**config.mk**
```make
export PLATFORM = ihp-sg13g2
export DESIGN_NAME = f32_to_i32_seq_flat
export DESIGN_NICKNAME = d
export VERILOG_FILES = /design/src/rtl/f32_to_i32_if.sv /design/src/rtl/f32_to_i32_seq.sv /design/src/flat_wrapper.sv
export SDC_FILE = /design/constraint.sdc
export NUM_CORES = 1
export LEC_CHECK = 0
export BUFFER_PORTS_ARGS = -buffer_cell sg13g2_buf_1
export CORE_ASPECT_RATIO = 0.6
export CORE_MARGIN = 20
export CORE_UTILIZATION = 59
export CTS_CLUSTER_DIAMETER = 120
export CTS_CLUSTER_SIZE = 4
export DETAILED_ROUTE_END_ITERATION = 7
export PLACE_DENSITY_LB_ADDON = 0.05
export SLEW_MARGIN = 20
export SYNTH_ARGS = -nofsm -noshare
export SYNTH_HDL_FRONTEND = slang
export SYNTH_SLANG_ARGS = --single-unit
```
**constraint.sdc**
```tcl
create_clock -name clk -period 1.9 [get_ports clk]
set_input_delay 0.19 -clock clk [delete_from_list [all_inputs] [get_ports clk]]
set_output_delay 0.19 -clock clk [all_outputs]
set_load 0.05 [all_outputs]
```
**src/rtl/f32_to_i32_if.sv**
```systemverilog
// Handshake bundle for the FP32 -> INT32 converter: operand in, result plus flags out.
interface f32_to_i32_seq_if;
  logic        in_valid;
  logic        in_ready;
  logic [31:0] in_data;
  logic        out_valid;
  logic        out_ready;
  logic [31:0] out_data;
  logic [2:0]  out_flags;

  modport master (
    output in_valid, in_data, out_ready,
    input  in_ready, out_valid, out_data, out_flags
  );

  modport slave (
    input  in_valid, in_data, out_ready,
    output in_ready, out_valid, out_data, out_flags
  );
endinterface

```
**src/rtl/f32_to_i32_seq.sv**
```systemverilog
// Iterative FP32 -> signed INT32 converter with a SHIFT_STEP-bit-per-cycle shifter.
// Truncates toward zero by default; `define F32_TO_I32_ROUND_NEAREST_EN for round-to-nearest-even.
module f32_to_i32_seq #(
  parameter int SHIFT_STEP = 1
) (
  input logic          clk,
  input logic          rst,
  f32_to_i32_seq_if.slave bus
);
  localparam logic [1:0] S_IDLE   = 2'd0;
  localparam logic [1:0] S_SHIFT  = 2'd1;
  localparam logic [1:0] S_FINISH = 2'd2;
  localparam logic [1:0] S_DONE   = 2'd3;

  localparam logic [4:0] STEP = 5'(SHIFT_STEP);

`ifdef F32_TO_I32_ROUND_NEAREST_EN
  // |x| in [0.5,1) must reach the rounder, so the fast zero path starts one exponent lower
  localparam logic [7:0] MIN_EXP = 8'd126;
`else
  localparam logic [7:0] MIN_EXP = 8'd127;
`endif

  generate
    if (!(SHIFT_STEP == 1 || SHIFT_STEP == 2 || SHIFT_STEP == 4 || SHIFT_STEP == 8)) begin : g_bad_step
      $error("f32_to_i32_seq: SHIFT_STEP must be 1, 2, 4 or 8");
    end
  endgenerate

  logic [1:0]  state;
  logic [31:0] mag;
  logic [4:0]  cnt;
  logic        dir_left;
  logic        sign;
  logic        inexact;
  logic [31:0] data_q;
  logic [2:0]  flags_q;

  // operand decode
  logic        in_sign;
  logic [7:0]  in_exp;
  logic [22:0] in_mant;
  logic        is_nan, is_int_min, is_big, is_zero, is_tiny, go_left;
  logic [4:0]  left_cnt, right_cnt;

  always_comb begin
    in_sign    = bus.in_data[31];
    in_exp     = bus.in_data[30:23];
    in_mant    = bus.in_data[22:0];
    is_nan     = (in_exp == 8'hFF) && (in_mant != 23'd0);
    is_int_min = (bus.in_data == 32'hCF00_0000);
    is_big     = (in_exp >= 8'd158);
    is_zero    = (in_exp == 8'd0);
    is_tiny    = (in_exp < MIN_EXP);
    go_left    = (in_exp >= 8'd150);
    // 150 = 127 + 23 and 150 mod 32 = 22; the true distance always fits in 5 bits
    left_cnt   = in_exp[4:0] - 5'd22;
    right_cnt  = 5'd22 - in_exp[4:0];
  end

  // one shifter step
  logic [4:0]  step;
  logic [31:0] lost_mask;
  logic        lost_any;

  always_comb begin
    step      = (cnt < STEP) ? cnt : STEP;
    lost_mask = (32'd1 << step) - 32'd1;
    lost_any  = !dir_left && ((mag & lost_mask) != 32'd0);
  end

  logic [31:0] mag_fin;
  logic [31:0] result;

`ifdef F32_TO_I32_ROUND_NEAREST_EN
  logic        rnd, sticky;
  logic [31:0] last_mask;
  logic        last_bit, early_any;

  always_comb begin
    last_mask = 32'd1 << (step - 5'd1);
    last_bit  = (mag & last_mask) != 32'd0;
    early_any = (mag & (last_mask - 32'd1)) != 32'd0;
  end

  always_ff @(posedge clk) begin
    if (rst) begin
      rnd    <= 1'b0;
      sticky <= 1'b0;
    end else if (state == S_IDLE && bus.in_valid) begin
      rnd    <= 1'b0;
      sticky <= 1'b0;
    end else if (state == S_SHIFT && cnt != 5'd0 && !dir_left) begin
      // everything that left before this step's last bit feeds sticky
      sticky <= sticky | rnd | early_any;
      rnd    <= last_bit;
    end
  end

  assign mag_fin = mag + {31'd0, rnd & (sticky | mag[0])};
`else
  assign mag_fin = mag;
`endif

  assign result = sign ? (~mag_fin + 32'd1) : mag_fin;

  always_ff @(posedge clk) begin
    if (rst) begin
      state    <= S_IDLE;
      mag      <= 32'd0;
      cnt      <= 5'd0;
      dir_left <= 1'b0;
      sign     <= 1'b0;
      inexact  <= 1'b0;
      data_q   <= 32'd0;
      flags_q  <= 3'b000;
    end else begin
      case (state)
        S_IDLE: begin
          if (bus.in_valid) begin
            inexact <= 1'b0;
            flags_q <= 3'b000;
            if (is_nan) begin
              data_q  <= 32'd0;
              flags_q <= 3'b100;
              state   <= S_DONE;
            end else if (is_int_min) begin
              data_q <= 32'h8000_0000;
              state  <= S_DONE;
            end else if (is_big) begin
              // covers infinities as well as finite values beyond the int32 range
              data_q  <= in_sign ? 32'h8000_0000 : 32'h7FFF_FFFF;
              flags_q <= 3'b010;
              state   <= S_DONE;
            end else if (is_zero) begin
              data_q  <= 32'd0;
              flags_q <= {2'b00, in_mant != 23'd0};
              state   <= S_DONE;
            end else if (is_tiny) begin
              data_q  <= 32'd0;
              flags_q <= 3'b001;
              state   <= S_DONE;
            end else begin
              mag      <= {8'd0, 1'b1, in_mant};
              dir_left <= go_left;
              cnt      <= go_left ? left_cnt : right_cnt;
              sign     <= in_sign;
              state    <= S_SHIFT;
            end
          end
        end
        S_SHIFT: begin
          if (cnt == 5'd0) begin
            state <= S_FINISH;
          end else begin
            mag     <= dir_left ? (mag << step) : (mag >> step);
            cnt     <= cnt - step;
            inexact <= inexact | lost_any;
          end
        end
        S_FINISH: begin
          data_q  <= result;
          flags_q <= {2'b00, inexact};
          state   <= S_DONE;
        end
        default: begin
          if (bus.out_ready) state <= S_IDLE;
        end
      endcase
    end
  end

  assign bus.in_ready  = (state == S_IDLE);
  assign bus.out_valid = (state == S_DONE);
  assign bus.out_data  = data_q;
  assign bus.out_flags = flags_q;
endmodule
```
**src/flat_wrapper.sv**
```systemverilog
// flat-port wrapper written by rule: the top's interface ports become plain ports
module f32_to_i32_seq_flat 
#(
  parameter int SHIFT_STEP = 1
)
  (clk, rst, bus_in_valid, bus_in_data, bus_out_ready, bus_in_ready, bus_out_valid, bus_out_data, bus_out_flags);
  f32_to_i32_seq_if bus_i ();
  input logic clk;
  input logic rst;
  input wire logic [$bits(bus_i.in_valid)-1:0] bus_in_valid;
  input wire logic [$bits(bus_i.in_data)-1:0] bus_in_data;
  input wire logic [$bits(bus_i.out_ready)-1:0] bus_out_ready;
  output wire logic [$bits(bus_i.in_ready)-1:0] bus_in_ready;
  output wire logic [$bits(bus_i.out_valid)-1:0] bus_out_valid;
  output wire logic [$bits(bus_i.out_data)-1:0] bus_out_data;
  output wire logic [$bits(bus_i.out_flags)-1:0] bus_out_flags;
  assign bus_i.in_valid = bus_in_valid;
  assign bus_i.in_data = bus_in_data;
  assign bus_i.out_ready = bus_out_ready;
  assign bus_in_ready = bus_i.in_ready;
  assign bus_out_valid = bus_i.out_valid;
  assign bus_out_data = bus_i.out_data;
  assign bus_out_flags = bus_i.out_flags;
  f32_to_i32_seq #(.SHIFT_STEP(SHIFT_STEP)) u_core (.clk(clk), .rst(rst), .bus(bus_i));
endmodule
```
**ihp-sg13g2_excerpts/config.mk**
```make
# Some lines of ihp-sg13g2/config.mk
# The design's config.mk overrides what is set with ?=.
export DONT_USE_CELLS += \
sg13g2_lgcp_1 \
sg13g2_sighold \
sg13g2_slgcp_1 \
sg13g2_dfrbp_2
export CORE_MARGIN ?= 17.5
export PLACE_DENSITY ?= 0.65
export MIN_ROUTING_LAYER    ?= Metal2
export MAX_ROUTING_LAYER    ?= Metal5
```
**ihp-sg13g2_excerpts/tech.lef**
```lef
# Some lines of ihp-sg13g2/lef/sg13g2_tech.lef
LAYER Metal2
  TYPE ROUTING ;
  DIRECTION VERTICAL ;
  PITCH 0.48 ;
  WIDTH 0.20 ;
END Metal2
LAYER Metal3
  TYPE ROUTING ;
  DIRECTION HORIZONTAL ;
  PITCH 0.42 ;
  WIDTH 0.20 ;
END Metal3
LAYER Metal4
  TYPE ROUTING ;
  DIRECTION VERTICAL ;
  PITCH 0.48 ;
  WIDTH 0.20 ;
END Metal4
LAYER Metal5
  TYPE ROUTING ;
  DIRECTION HORIZONTAL ;
  PITCH 0.42 ;
  WIDTH 0.20 ;
END Metal5
# Some lines of ihp-sg13g2/lef/sg13g2_stdcell.lef
SITE CoreSite
  CLASS CORE ;
  SIZE 0.48 BY 3.78 ;
END CoreSite
```
**ihp-sg13g2_excerpts/setRC.tcl**
```tcl
# Some lines of ihp-sg13g2/setRC.tcl
# kohm/um and pF/um, for estimates until the routed wires are extracted.
set_layer_rc -layer Metal2 -resistance 2.53519E-03 -capacitance 1.69121E-04
set_layer_rc -layer Metal3 -resistance 1.54329E-03 -capacitance 1.82832E-04
set_layer_rc -layer Metal4 -resistance 6.31424E-04 -capacitance 1.66454E-04
set_layer_rc -layer Metal5 -resistance 6.84051E-04 -capacitance 8.57431E-05
set_wire_rc -signal -resistance 2.07259E-03 -capacitance 1.73072E-04
set_wire_rc -clock -resistance 2.48603E-03 -capacitance 1.44812E-04
```
**ihp-sg13g2_excerpts/cells.lib**
```liberty
/* Parts of the Liberty data used for synthesis and timing (excerpt, values as in the source).
   Cells: for some kinds of gate, the type with the most instances after synthesis (run 1). Some
   cells of the worst setup path after synthesis (run 1) are included. Delay tables are given for
   some arcs of that path, cut to the rows and columns near its slews and loads. Of an arc's
   conditions, only those that set its delay on the path are kept. Other cells, attributes and
   tables are omitted. */
/* ihp-sg13g2/lib/sg13g2_stdcell_typ_1p20V_25C.lib */
library (sg13g2_stdcell_typ_1p20V_25C) {
  delay_model : table_lookup;
  capacitive_load_unit (1,pf);
  leakage_power_unit : "1pW";
  time_unit : "1ns";
  voltage_unit : "1V";
  nom_temperature : 25;
  nom_voltage : 1.2;
  operating_conditions (sg13g2_stdcell_typ_1p20V_25C) {
    process : 1;
    temperature : 25;
    voltage : 1.2;
  }
  lu_table_template (TIMING_DELAY_7x7ds1) {
    variable_1 : input_net_transition;
    variable_2 : total_output_net_capacitance;
  }
  cell (sg13g2_a21oi_1) {
    area : 9.072;
    cell_leakage_power : 114.477;
    pin (Y) {
      direction : "output";
      function : "!((A1*A2)+B1)";
    }
    pin (A1) {
      direction : "input";
      capacitance : 0.00301392;
    }
    pin (A2) {
      direction : "input";
      capacitance : 0.00304949;
    }
    pin (B1) {
      direction : "input";
      capacitance : 0.00287829;
    }
  }
  cell (sg13g2_buf_1) {
    area : 7.2576;
    pin (X) {
      direction : "output";
      function : "A";
      timing () {
        related_pin : "A";
        timing_sense : positive_unate;
        timing_type : combinational;
        cell_rise (TIMING_DELAY_7x7ds1) {
          index_1 ("0.0186, 0.0966, 0.174");
          index_2 ("0.001, 0.0234");
          values ( \
            "0.0497009, 0.115315", \
            "0.0829743, 0.149228", \
            "0.103788, 0.170779" \
          );
        }
      }
    }
    pin (A) {
      direction : "input";
      capacitance : 0.00226339;
    }
  }
  cell (sg13g2_dfrbpq_1) {
    area : 48.9888;
    cell_leakage_power : 510.516;
    pin (Q) {
      direction : "output";
      function : "IQ";
      timing () {
        related_pin : "CLK";
        timing_sense : non_unate;
        timing_type : rising_edge;
        cell_fall (TIMING_DELAY_7x7ds1) {
          index_1 ("0.0186, 0.0966");
          index_2 ("0.001, 0.0234, 0.039");
          values ( \
            "0.154285, 0.209118, 0.243731", \
            "0.191894, 0.246853, 0.281603" \
          );
        }
      }
    }
    pin (CLK) {
      direction : "input";
      capacitance : 0.00276968;
    }
    pin (D) {
      direction : "input";
      capacitance : 0.00141962;
    }
    pin (RESET_B) {
      direction : "input";
      capacitance : 0.00508666;
    }
    ff (IQ,IQN) {
      clear : "RESET_B'";
      clocked_on : "CLK";
      next_state : "D";
    }
  }
  cell (sg13g2_inv_1) {
    area : 5.4432;
    cell_leakage_power : 63.0032;
    pin (Y) {
      direction : "output";
      function : "!(A)";
    }
    pin (A) {
      direction : "input";
      capacitance : 0.00286745;
    }
  }
  cell (sg13g2_mux2_1) {
    area : 18.144;
    pin (X) {
      direction : "output";
      function : "(!S*A0)+(S*A1)";
      timing () {
        related_pin : "S";
        timing_sense : negative_unate;
        timing_type : combinational;
        when : "(A0 * !A1)";
        cell_fall (TIMING_DELAY_7x7ds1) {
          index_1 ("0.0186, 0.0966, 0.174");
          index_2 ("0.001, 0.0234");
          values ( \
            "0.138607, 0.204684", \
            "0.171992, 0.237997", \
            "0.193266, 0.259153" \
          );
        }
      }
    }
    pin (A0) {
      direction : "input";
      capacitance : 0.00278055;
    }
    pin (A1) {
      direction : "input";
      capacitance : 0.00288461;
    }
    pin (S) {
      direction : "input";
      capacitance : 0.00505031;
    }
  }
  cell (sg13g2_nand2_1) {
    area : 7.2576;
    cell_leakage_power : 81.2456;
    pin (Y) {
      direction : "output";
      function : "!(A*B)";
    }
    pin (A) {
      direction : "input";
      capacitance : 0.00288593;
    }
    pin (B) {
      direction : "input";
      capacitance : 0.00297812;
    }
  }
  cell (sg13g2_nor2_1) {
    area : 7.2576;
    pin (Y) {
      direction : "output";
      function : "!(A+B)";
      timing () {
        related_pin : "A";
        timing_sense : negative_unate;
        timing_type : combinational;
        cell_fall (TIMING_DELAY_7x7ds1) {
          index_1 ("0.0186, 0.0966");
          index_2 ("0.001, 0.0234");
          values ( \
            "0.025147, 0.0766595", \
            "0.0514367, 0.123247" \
          );
        }
      }
    }
    pin (A) {
      direction : "input";
      capacitance : 0.00304068;
    }
    pin (B) {
      direction : "input";
      capacitance : 0.00291906;
    }
  }
  cell (sg13g2_o21ai_1) {
    area : 9.072;
    cell_leakage_power : 126.64;
    pin (Y) {
      direction : "output";
      function : "!((A1+A2)*B1)";
    }
    pin (A1) {
      direction : "input";
      capacitance : 0.00337155;
    }
    pin (A2) {
      direction : "input";
      capacitance : 0.0033406;
    }
    pin (B1) {
      direction : "input";
      capacitance : 0.00320963;
    }
  }
}
```
# == Word level (Yosys, flattened, before mapping) ==
# Index checks and enable logic that the tools add are counted.
# word_totals
wordCells,106
reg_bits,77
# op_classes
n_eq_ne,14
bitwise_logic,8
add_sub_neg,5
shift,3
mux,47
magnitude_cmp,4
n_reduce_logical,17
# ops
op,n
$mux 32,16
$pmux 32 s2,2
$mux 5,9
$add 32x1->32 const B,1
$and 32x32->32,1
$eq 32x32->1 const B,1
$not 32->32,1
$reduce_bool 32->1,1
$shl 1x5->32 const A,1
$shl 32x5->32,1
$shr 32x5->32,1
$sub 32x1->32 const B,1
$reduce_bool 23->1,1
$ge 8x8->1 const B,2
$mux 2,8
$mux 3,5
$ne 2x2->1 const B,7
$pmux 5 s2,1
$reduce_and 3->1,3
$eq 8x8->1 const B,1
$logic_not 8->1,1
$lt 8x7->1 const B,1
$reduce_and 8->1,1
$reduce_and 7->1,1
other kinds (21),30

# == Logic depth before layout (Yosys ltp) ==
# Gate-level depths: netlist (run 1).
# logic_depth
ltp_word,10
mapped_depth,10

# == Least setup slack after synthesis (run 1) ==
# OpenSTA, ideal clock, no wires.
# synth_timing
path_type,flip-flop to flip-flop
start,register u_core.state[0]
end,register u_core.mag[16]
stages_incl_launch_ff,10
arrival_time_ns,1.447
setup_slack_ns,0.327
setup_time_ns,0.126
t_required_ns,1.774
path_cell_list,dfrbpq_1 > buf_2 > nor2_1 > and2_1 > buf_1 > nor2_1 > nor2_1 > buf_2 > mux2_1 > a21oi_1
# synth_via
elab_chain_cells,3
word_cells_on_any_way,12
# synth_lines
element,line_no,rtl
"start, declared",f32_to_i32_seq.sv:30,logic [1:0] state;
"start signal, assigned",f32_to_i32_seq.sv:109,state <= S_IDLE;
"start signal, assigned",f32_to_i32_seq.sv:126,state <= S_DONE;
"start signal, assigned",f32_to_i32_seq.sv:129,state <= S_DONE;
$logic_not 2->1 *,n/a,
net bus_in_ready,flat_wrapper.sv:13,output wire logic [$bits(bus_i.in_ready)-1:0] bus_in_ready;
$ne 2x2->1 (no line) / $reduce_bool 2->1 (equally long branches),n/a,
$reduce_and 8->1 (no line),n/a,
"end signal, assigned",f32_to_i32_seq.sv:144,"mag <= {8'd0, 1'b1, in_mant};"
"end signal, assigned",f32_to_i32_seq.sv:156,mag <= dir_left ? (mag << step) : (mag >> step);
"end, declared",f32_to_i32_seq.sv:31,logic [31:0] mag;
# Mark *: on every way through the listed nets, which the timed path passes. The rest lies on a longest branch.
# A chain may end at the register's enable or synchronous reset.

# == Worst setup path after layout (run 1) ==
# layout_timing
start,input bus_in_data[6]
end,"register u_core.data_q[9], in the netlist u_core.bus.out_data[9]"
# layout_via
elab_chain_cells,5
word_cells_on_any_way,9
# layout_lines
element,line_no,rtl
"start, declared",flat_wrapper.sv:11,input wire logic [$bits(bus_i.in_data)-1:0] bus_in_data;
$eq 32x32->1 / $reduce_bool 23->1 (equally long branches),"f32_to_i32_seq.sv:51, f32_to_i32_seq.sv:50",
$mux 32 / $logic_and 1x1->1 (equally long branches),"f32_to_i32_seq.sv:127, f32_to_i32_seq.sv:50",
$mux 32,f32_to_i32_seq.sv:123,if (is_nan) begin
$mux 32,f32_to_i32_seq.sv:120,if (bus.in_valid) begin
$pmux 32 s2,f32_to_i32_seq.sv:118,case (state)
"end signal, assigned",f32_to_i32_seq.sv:132,data_q <= in_sign ? 32'h8000_0000 : 32'h7FFF_FFFF;
"end signal, assigned",f32_to_i32_seq.sv:162,data_q <= result;
"end, declared",f32_to_i32_seq.sv:36,logic [31:0] data_q;
# Several ways; a longest one is shown, not always the timed one. The select of a mux whose other input is x is not followed.

# == Use of the excerpt's cells after synthesis (run 1) ==
# synth_cell_usage
cell,n,total_area_um2
nand2_1,99,718.5
dfrbpq_1,77,3772.1
inv_1,61,332.0
o21ai_1,57,517.1
a21oi_1,47,426.4
buf_1,44,319.3
nor2_1,38,275.8
mux2_1,31,562.5
other types (25),216,2598.1
total,670,9521.9

# == Worst setup path after synthesis (run 1), arc by arc ==
# OpenSTA, ideal clock, no wires.
# synth_launch
path_type,flip-flop to flip-flop
launch_clock_arrival_ns,0.0000
# synth_arcs
cell,arc,edges,input_transition_ns,load_cap_pF,arc_delay_ns
dfrbpq_1,CLK -> Q,rise -> fall,0.0000,0.0026,0.1492
buf_2,A -> X,fall -> fall,0.0190,0.0266,0.0957
nor2_1,A -> Y,fall -> rise,0.0528,0.0588,0.3904
and2_1,B -> X,rise -> rise,0.4916,0.0023,0.1794
buf_1,A -> X,rise -> rise,0.0367,0.0174,0.1055
nor2_1,A -> Y,rise -> fall,0.0800,0.0051,0.0582
nor2_1,B -> Y,fall -> rise,0.0384,0.0053,0.0674
buf_2,A -> X,rise -> rise,0.0656,0.0510,0.1553
mux2_1,S -> X,rise -> fall,0.1127,0.0030,0.1823
a21oi_1,A2 -> Y,fall -> rise,0.0358,0.0014,0.0636
# synth_path_end
arrival_time_ns,1.4469
t_required_ns,1.7737
setup_slack_ns,0.3268

==> flow_summary.json, run 1 <==
{
  "synthTopCellsByArea": "dfrbpq_1, nand2_1, a221oi_1",
  "routed_wirelength_um": 21500,
  "clk_pin_slew_worst_paths_ps": 30,
  "drive_above_1_share": 0.0414,
  "taps": 0,
  "synth.yosys.seq_area_share": 0.396,
  "maxCapViolCount": 0,
  "ys_ff_latch": 77,
  "setup_violations": 0,
  "start_util": 0.616,
  "final_common_cell": "buf_1",
  "port_buffers": 72,
  "max_freq_mhz": 592,
  "htree_levels": 4,
  "clockPowerShare": 0.296,
  "fp-row-count": 25,
  "hold_ws_ps": 108,
  "path_cells": "buf_1 > nor4_1 > nand4_1 > o21ai_1 > and4_1 > a21oi_2 > buf_1 > a221oi_1",
  "min_from": "bus_in_data[9]",
  "power_frac_seq": 0.439,
  "skew_ps": 5.34,
  "grt_pass1_wl_um": 34000,
  "ctsResizeCount": 0,
  "drv_fanout": 1,
  "area_growth_pct": 19.5,
  "ff2ff_path_depth": 6,
  "antenna_cells": 0,
  "via_per_inst": 6.30,
  "grt_pass1_vias": 5255,
  "postSynthAreaPerCell_sq_um": 14.2,
  "vdd_drop_max_v": 0.0116,
  "timing.rr.start": "u_core.state[1]",
  "cts_tree": "built",
  "core_area_sq_mm": 0.0155,
  "grt_antenna_before_repair": 0,
  "tightest_slew_ps": 505,
  "violations": "fanout limit",
  "wl_per_cell_um": 25.5,
  "holdPathStages": 3,
  "crit_path_end_kind": "flip-flop",
  "netSwitchingFraction": 0.285,
  "synth_area_sq_mm": 0.00952,
  "cp.arrival_ps": 1820,
  "die_height_um": 138,
  "synth_cells": 670,
  "p_leak_nw": 319,
  "min_path_type": "in -> reg",
  "die_x_um": 204,
  "r2r-end": "u_core.bus.out_data[28]",
  "max_stage_delay_ps": 300,
  "cell_internal_pwr_mw": 4.35,
  "min_period_ps": 1690,
  "pin_count": 73,
  "drc": 0,
  "startpoint_type": "input pin",
  "timing.final.crit_share": 0.889,
  "rsz0062_at_grt": "no",
  "insertion_delay_ps": 290,
  "crit_top_cell": "buf_1",
  "cp_data_required_time_ps": 2030,
  "net-switching-power_mw": 1.74,
  "powerDensity_mw_per_mm2": 535,
  "whs_endpoint": "u_core.mag[9]",
  "hpwlAfterDp_um": 17300,
  "final_nets": 881,
  "hold_buffers": 0,
  "cts_max_path_buffers": 2,
  "cts_buffers": 17,
  "gr-total-overflow": 0,
  "status": "finished, violations left",
  "slowest_stage": "nand4_1",
  "synth_top_area_share": 0.396,
  "setup_ws_ps": 211,
  "cts-root-buf": "buf_8",
  "slew_viol_final": 0,
  "combPwrFrac": 0.264,
  "dp_slack_ps": -101,
  "grt_use_total": 0.103,
  "nFillCells": 731,
  "critPathKind": "in -> reg",
  "clkSinkCount": 77,
  "cts_setup_buffers": 0,
  "vias": 5334,
  "drt_iter0_drc": 480,
  "postRouteAntennaNets": 0,
  "path_max_fanout": 8,
  "hold_violations": 0,
  "relSlewSlack": 0.799,
  "die_area_sq_mm": 0.0282,
  "gp_congestion": 0.536,
  "synth.yosys.warnings": 1,
  "synth_top_cell_by_area": "dfrbpq_1",
  "dr.pass1.iters": 4,
  "synth_cell_type_count": 33,
  "layout_common_cells": "buf_1, nand2_1, dfrbpq_1, tiehi, inv_1",
  "r2r_slack_ps": 290,
  "grt_max_degree": 17
}
-- layer usage --
| layer | track usage | vias to the layer above | wire, um |
|---|---|---|---|
| Metal2 | 0.249 | 2462 | 10600 |
| Metal5 | 0 | - | 0 |
| Metal3 | 0.169 | 234 | 9870 |
| Metal4 | 0.00141 | 0 | 1120 |
| Metal1 | - | 2638 | - |
-- cells by family after synthesis --
family	share of synthesized area
other cells	0.000762
buf+inv	0.0941
simple gates	0.245
compound gates	0.165
xor+xnor	0.0396
mux	0.0591
flops	0.396
-- power groups by stage --
stage	combinational (mW)	clock [mW]	sequential, mW
floorplan	1.02	0	2.81
global placement	1.53	0	2.68
detailed placement	1.57	0	2.69
CTS	1.58	1.82	2.67
global route	1.73	1.89	2.70
finish	1.61	1.80	2.67
-- critical path, delay by kind of cell --
family | cells | cell delay, ps
AND/OR/NAND/NOR | 3 | 820
AO/OA/AOI/OAI | 3 | 590
buffers and inverters | 2 | 220
-- registers in the layout, summed over array words and instances, names as in the netlist --
signal                flops
u_core.cnt                5
u_core.sign               1
u_core.bus.out_data      32
u_core.dir_left           1
u_core.bus.out_flags      3
u_core.inexact            1
u_core.state              2
u_core.mag               32
-- cell type report --
cell class | instances | area [sq um] | area share
clock buffer | 17 | 749 | 0.0658
timing repair buffer | 146 | 1100 | 0.0971
multi-input combinational | 465 | 4850 | 0.426
sequential | 77 | 3770 | 0.331
inverter | 61 | 332 | 0.0292
clock inverter | 3 | 16.3 | 0.00143
tie | 77 | 559 | 0.0491
-- cell usage after synthesis (all sizes together) --
library cell,n
nand2,99
nor2b,8
xor2,1
nor4,15
a21oi,48
and3,5
tiehi,1
or2,7
mux2,31
inv,61
nand3b,3
and2,5
xnor2,25
or4,6
nor3,17
nand3,25
o21ai,57
a221oi,39
nand2b,11
a22oi,3
a21o,1
or3,5
and4,2
buf,66
dfrbpq,77
nand4,14
nor2,38
-- worst max path at each step --
stage / endpoint / depth (start not counted) / slack [ps] / from
final: u_core.bus.out_data[9] / 8 / 210 / bus_in_data[6]
after global routing: u_core.bus.out_data[9] / 8 / 110 / bus_in_data[6]
after CTS: u_core.bus.out_data[9] / 8 / 220 / bus_in_data[6]
after detailed placement: u_core.bus.out_data[9] / 8 / -100 / bus_in_data[10]
after global placement: u_core.bus.out_data[0] / 8 / -20 / bus_in_data[10]
after floorplan: u_core.mag[16] / 9 / 330 / u_core.state[0]
-- per-stage QoR --
step / instances / utilization / area [sq um] / TNS [ps] / power, mW
final: 846 / 0.736 / 11400 / 0 / 6.09
after CTS: 846 / 0.736 / 11400 / 0 / 6.07
after global routing: 846 / 0.736 / 11400 / 0 / 6.32
after floorplan: 746 / - / 10100 / 0 / 3.83
after global placement: 825 / 0.686 / 10600 / -301 / 4.21
after detailed placement: 826 / 0.686 / 10600 / -814 / 4.26
Power figures use the tool's default switching activity.
==> run 2, diff against run 1 <==
CORE_UTILIZATION = 60   (was 59)
CTS_BUF_LIST = sg13g2_buf_4   (was not set)
==> run 2 against run 1 <==
Effect of this change: highest routed layer is now Metal5; global-route usage is 0.21 points lower; flip-flop and latch count stayed put; the flow still finishes with violations (fanout limit); power is 19% lower; clock skew is 3.3 ps higher; largest power group unchanged; non-clock buffer count is 1 lower; largest cell class unchanged.
==> flow_summary.json, run 2 (synthesis gave the netlist of run 1 again) <==
{
  "status": "finished, violations left",
  "violations": "fanout limit",
  "postRouteAntennaNets": 0,
  "drive_above_1_share": 0.0367,
  "pin_count": 73,
  "hpwlAfterDp_um": 17000,
  "hold_buffers": 0,
  "critPathKind": "in -> reg",
  "vias": 5148,
  "crit_top_cell": "buf_1",
  "slew_viol_final": 0,
  "drt_iter0_drc": 351,
  "die_x_um": 203,
  "gp_congestion": 0.521,
  "min_path_type": "in -> reg",
  "die_height_um": 138,
  "grt_max_degree": 17,
  "slowest_stage": "nor4_1",
  "die_area_sq_mm": 0.0279,
  "tightest_slew_ps": 346,
  "path_cells": "buf_1 > nor4_1 > nand4_1 > o21ai_1 > and4_1 > a21oi_2 > buf_1 > a221oi_1",
  "cts-root-buf": "buf_4",
  "antenna_cells": 0,
  "setup_violations": 0,
  "grt_use_total": 0.100,
  "start_util": 0.621,
  "clkSinkCount": 77,
  "grt_pass1_wl_um": 33000,
  "wl_per_cell_um": 24.6,
  "relSlewSlack": 0.862,
  "vdd_drop_max_v": 0.00687,
  "timing.setup.tns_ps": 0,
  "drv_fanout": 1,
  "startpoint_type": "input pin",
  "timing.final.crit_share": 0.878,
  "grt_pass1_vias": 5195,
  "maxCapViolCount": 0,
  "cts_setup_buffers": 0,
  "via_per_inst": 6.09,
  "drc": 0,
  "cts_tree": "built",
  "htree_levels": 4,
  "insertion_delay_ps": 300,
  "cts_buffers": 17,
  "port_buffers": 72,
  "final_common_cell": "buf_1",
  "core_area_sq_mm": 0.0153,
  "taps": 0,
  "p_leak_nw": 318,
  "clk_pin_slew_worst_paths_ps": 40,
  "grt_antenna_before_repair": 0,
  "power_mw": 4.94,
  "routed_wirelength_um": 20800,
  "layout_common_cells": "buf_1, nand2_1, dfrbpq_1, tiehi, inv_1",
  "max_freq_mhz": 599,
  "final_nets": 880,
  "powerDensity_mw_per_mm2": 455,
  "dr.pass1.iters": 5,
  "min_period_ps": 1670,
  "nFillCells": 790,
  "ctsResizeCount": 0,
  "gr-total-overflow": 0,
  "area_growth_pct": 13.9,
  "cp.arrival_ps": 1800,
  "rsz0062_at_grt": "no",
  "max_stage_delay_ps": 320,
  "path_max_fanout": 6,
  "fp-row-count": 25,
  "hold_violations": 0,
  "skew_ps": 8.60,
  "cp_data_required_time_ps": 2030,
  "cts_max_path_buffers": 2,
  "crit_path_end_kind": "flip-flop"
}
==> run 2: critical path: cells and delay by family <==
family	cells	cell delay [ps]
simple gates	3	800
compound gates	3	580
buf+inv	2	220
==> run 2: worst paths after layout <==
kind / depth (start not counted) / from / slack, ps / to
max: 8 / bus_in_data[10] / 230 / u_core.bus.out_data[15]
min: 3 / bus_in_data[31] / 120 / u_core.sign
max reg2reg: 7 / u_core.state[0] / 300 / u_core.mag[14]
min reg2reg: 2 / u_core.bus.out_data[16] / 300 / u_core.bus.out_data[16]
==> run 2: where the power goes <==
part	internal, mW	switching, mW
Clock	0.330	0.372
Combinational	0.548	1.02
Sequential	2.51	0.151
Total	3.39	1.54
==> run 2: per-layer routing <==
layer / track usage / wire (um)
Metal5: 0 / 23
Metal4: 0.00159 / 705
Metal3: 0.167 / 9670
Metal2: 0.241 / 10400
==> run 2: metrics by stage <==
step | hold WS [ps] | instances | setup slack (ps) | utilization | instance area (sq um)
2_1_floorplan | 266 | 746 | 327 | - | 10100
6_report | 118 | 845 | 231 | 0.707 | 10800
3_3_place_gp | 291 | 825 | 35.1 | 0.690 | 10600
4_1_cts | 99.7 | 845 | 293 | 0.707 | 10800
5_1_grt | 104 | 845 | 140 | 0.707 | 10800
3_5_place_dp | 288 | 825 | -21.6 | 0.690 | 10600
==> run 2: layout make-up <==
type                            count  area [sq um]  share of cell area
Multi-Input combinational cell    465          4850               0.447
Sequential cell                    77          3770               0.348
Timing Repair Buffer              145          1070              0.0989
Tie cell                           77           559              0.0515
Inverter                           61           332              0.0306
Clock buffer                       17           247              0.0228
Clock inverter                      3          16.3             0.00151
==> run 3, diff against run 2 <==
ABC_AREA = 1   (was not set)
RECOVER_POWER = 100   (was not set)
==> run 3 against run 2 <==
Effect of this change: the flow still finishes with violations (fanout limit); non-clock buffer count rose by 15; worst hold slack improved by 10 ps; final cell count rose by 7.2%; core utilization rose by 3.3 points; via count rose by 6.6%; first-iteration DRC count rose by 0.57%; register-to-register slack got worse by 210 ps; maximum frequency fell by 7.7%; largest cell class unchanged; largest power group is now combinational cells.
==> flow_summary.json, run 3 <==
{
  "synth_common_cells": "o21ai_1, a21oi_1, inv_1, dfrbpq_1, nand2_1",
  "nFillCells": 702,
  "combPwrFrac": 0.480,
  "path_cells": "nor2_2 > nand4_1 > nor3_2 > nand4_1 > nor3_2 > nand4_1 > buf_1 > o21ai_1 > nand2_2 > nand3_1 > nand3_1 > a21oi_1",
  "relSlewSlack": 0.872,
  "dr.pass1.iters": 4,
  "power_frac_seq": 0.432,
  "area_growth_pct": 17.0,
  "taps": 0,
  "port_buffers": 72,
  "gr-total-overflow": 0,
  "drc": 0,
  "final_nets": 941,
  "cell_internal_pwr_mw": 4.45,
  "hold_buffers": 0,
  "cts_tree": "built",
  "die_x_um": 199,
  "grt_use_total": 0.111,
  "die_area_sq_mm": 0.0270,
  "antenna_cells": 0,
  "cts-root-buf": "buf_4",
  "clkSinkCount": 77,
  "vdd_drop_max_v": 0.0109,
  "grt_pass1_wl_um": 34000,
  "setup_violations": 0,
  "start_util": 0.633,
  "layout_common_cells": "buf_1, o21ai_1, a21oi_1",
  "die_height_um": 136,
  "final_common_cell": "buf_1",
  "netSwitchingFraction": 0.435,
  "wl_metal3_um": 12200,
  "startpoint_type": "flip-flop",
  "metal4_wirelength_um": 745,
  "grt_pass1_vias": 5456,
  "cp_data_required_time_ps": 2060,
  "cts_max_path_buffers": 2,
  "critPathKind": "reg -> reg",
  "timing.final.crit_share": 0.952,
  "drive_above_1_share": 0.0408,
  "synth.yosys.seq_area_share": 0.413,
  "powerDensity_mw_per_mm2": 737,
  "violations": "fanout limit",
  "synthTopCellsByArea": "dfrbpq_1, o21ai_1, a21oi_1",
  "tightest_slew_ps": 320,
  "routed_wirelength_um": 22300,
  "net-switching-power_mw": 3.42,
  "hold_violations": 0,
  "top_layer": "Metal5",
  "min_period_ps": 1810,
  "ys_ff_latch": 77,
  "postRouteAntennaNets": 0,
  "hpwlAfterDp_um": 18300,
  "max_freq_mhz": 553,
  "via_per_inst": 6.06,
  "wl_per_cell_um": 24.6,
  "grt_antenna_before_repair": 0,
  "cp.arrival_ps": 1970,
  "path_max_fanout": 5,
  "synth_top_cell_by_area": "dfrbpq_1",
  "cts_buffers": 17,
  "wl_metal2_um": 9230,
  "synth_cell_type_count": 30,
  "final_area_sq_mm": 0.0107,
  "status": "finished, violations left",
  "synth.yosys.warnings": 1,
  "core_area_sq_mm": 0.0144,
  "p_leak_nw": 275,
  "synth_area_sq_mm": 0.00912,
  "insertion_delay_ps": 290,
  "synth_most_common_cell": "o21ai_1",
  "fp-row-count": 24,
  "vias": 5490,
  "slowest_stage": "nand4_1",
  "clockPowerShare": 0.088,
  "ys.flop_type": "dfrbpq_1",
  "drt_iter0_drc": 353,
  "synth_cells": 695,
  "max_stage_delay_ps": 200,
  "postSynthAreaPerCell_sq_um": 13.1,
  "drv_fanout": 1,
  "skew_ps": 8.12,
  "pin_count": 73,
  "gp_congestion": 0.527,
  "maxCapViolCount": 0,
  "placed_area_sq_mm": 0.0104,
  "slew_viol_final": 0,
  "clk_pin_slew_worst_paths_ps": 50,
  "crit_path_end_kind": "flip-flop",
  "min_path_type": "in -> reg",
  "htree_levels": 4,
  "grt_max_degree": 17,
  "crit_top_cell": "nand4_1",
  "synth_top_area_share": 0.413,
  "timing.setup.tns_ps": 0
}
[run 3: routing by layer]
layer / global-route usage / vias to the layer above
Metal2: 0.223 / 2508
Metal3: 0.218 / 182
Metal5: 0 / -
Metal1: - / 2794
Metal4: 0 / 6
[run 3: through the flow]
stage	worst slack [ps]	power, mW	cells	hold WS (ps)	utilization
after floorplan	4.74	5.92	771	266	-
after global placement	13.7	6.88	884	301	0.720
after detailed placement	15.0	7.02	884	310	0.720
after CTS	12.0	7.72	904	108	0.738
after global routing	-42.4	8.28	906	118	0.741
final	91.8	7.87	906	128	0.741
[run 3: final cells by class]
| class | count | area [sq um] | share of cell area |
|---|---|---|---|
| inverters | 82 | 461 | 0.0432 |
| repair buffers | 160 | 1160 | 0.109 |
| multi-input cells | 490 | 4450 | 0.417 |
| flip-flops and latches | 77 | 3770 | 0.353 |
| clock inverters | 3 | 16.3 | 0.00153 |
| tie cells | 77 | 559 | 0.0524 |
| clock buffers | 17 | 247 | 0.0231 |
[run 3: worst paths after layout]
kind / startpoint / end / slack (ps) / depth (start not counted)
setup / recovery: u_core.mag[0] / u_core.bus.out_data[22] / 90 / 12
setup reg to reg: u_core.mag[0] / u_core.bus.out_data[22] / 90 / 12
hold / removal: bus_in_data[13] / u_core.mag[13] / 130 / 3
hold reg to reg: u_core.cnt[4] / u_core.cnt[4] / 320 / 2
[run 3: logic make-up (layout without fill, tap and decap cells)]
family | Yosys count | after routing | synth area share
compound gates | 266 | 266 | 0.271
simple gates | 223 | 223 | 0.213
buf+inv | 127 | 262 | 0.100
flops | 77 | 77 | 0.413
other cells | 1 | 77 | 0.000795
xor+xnor | 1 | 1 | 0.00159
[run 3: critical path, delay by kind of cell, from the launching register on]
| kind | cells | cell delay [ps] |
|---|---|---|
| buf+inv | 1 | 150 |
| flops | 1 | 190 |
| simple gates | 9 | 1130 |
| compound gates | 2 | 230 |
[run 3: power by group through the flow]
stage          clock network [mW]  logic (mW)  registers [mW]
5_1_grt                     0.761        4.09            3.43
2_1_floorplan                   0        2.08            3.85
4_1_cts                     0.713        3.63            3.38
3_3_place_gp                    0        3.50            3.38
3_5_place_dp                    0        3.61            3.41
6_report                    0.695        3.78            3.40
[run 3: what timing repair did]
| item | 4_1_cts | 5_1_grt |
|---|---|---|
| resized for setup | 1 | 9 |
| setup buffers | 0 | 2 |
| pin swaps | 0 | 2 |
| setup endpoints to repair | 1 | 32 |
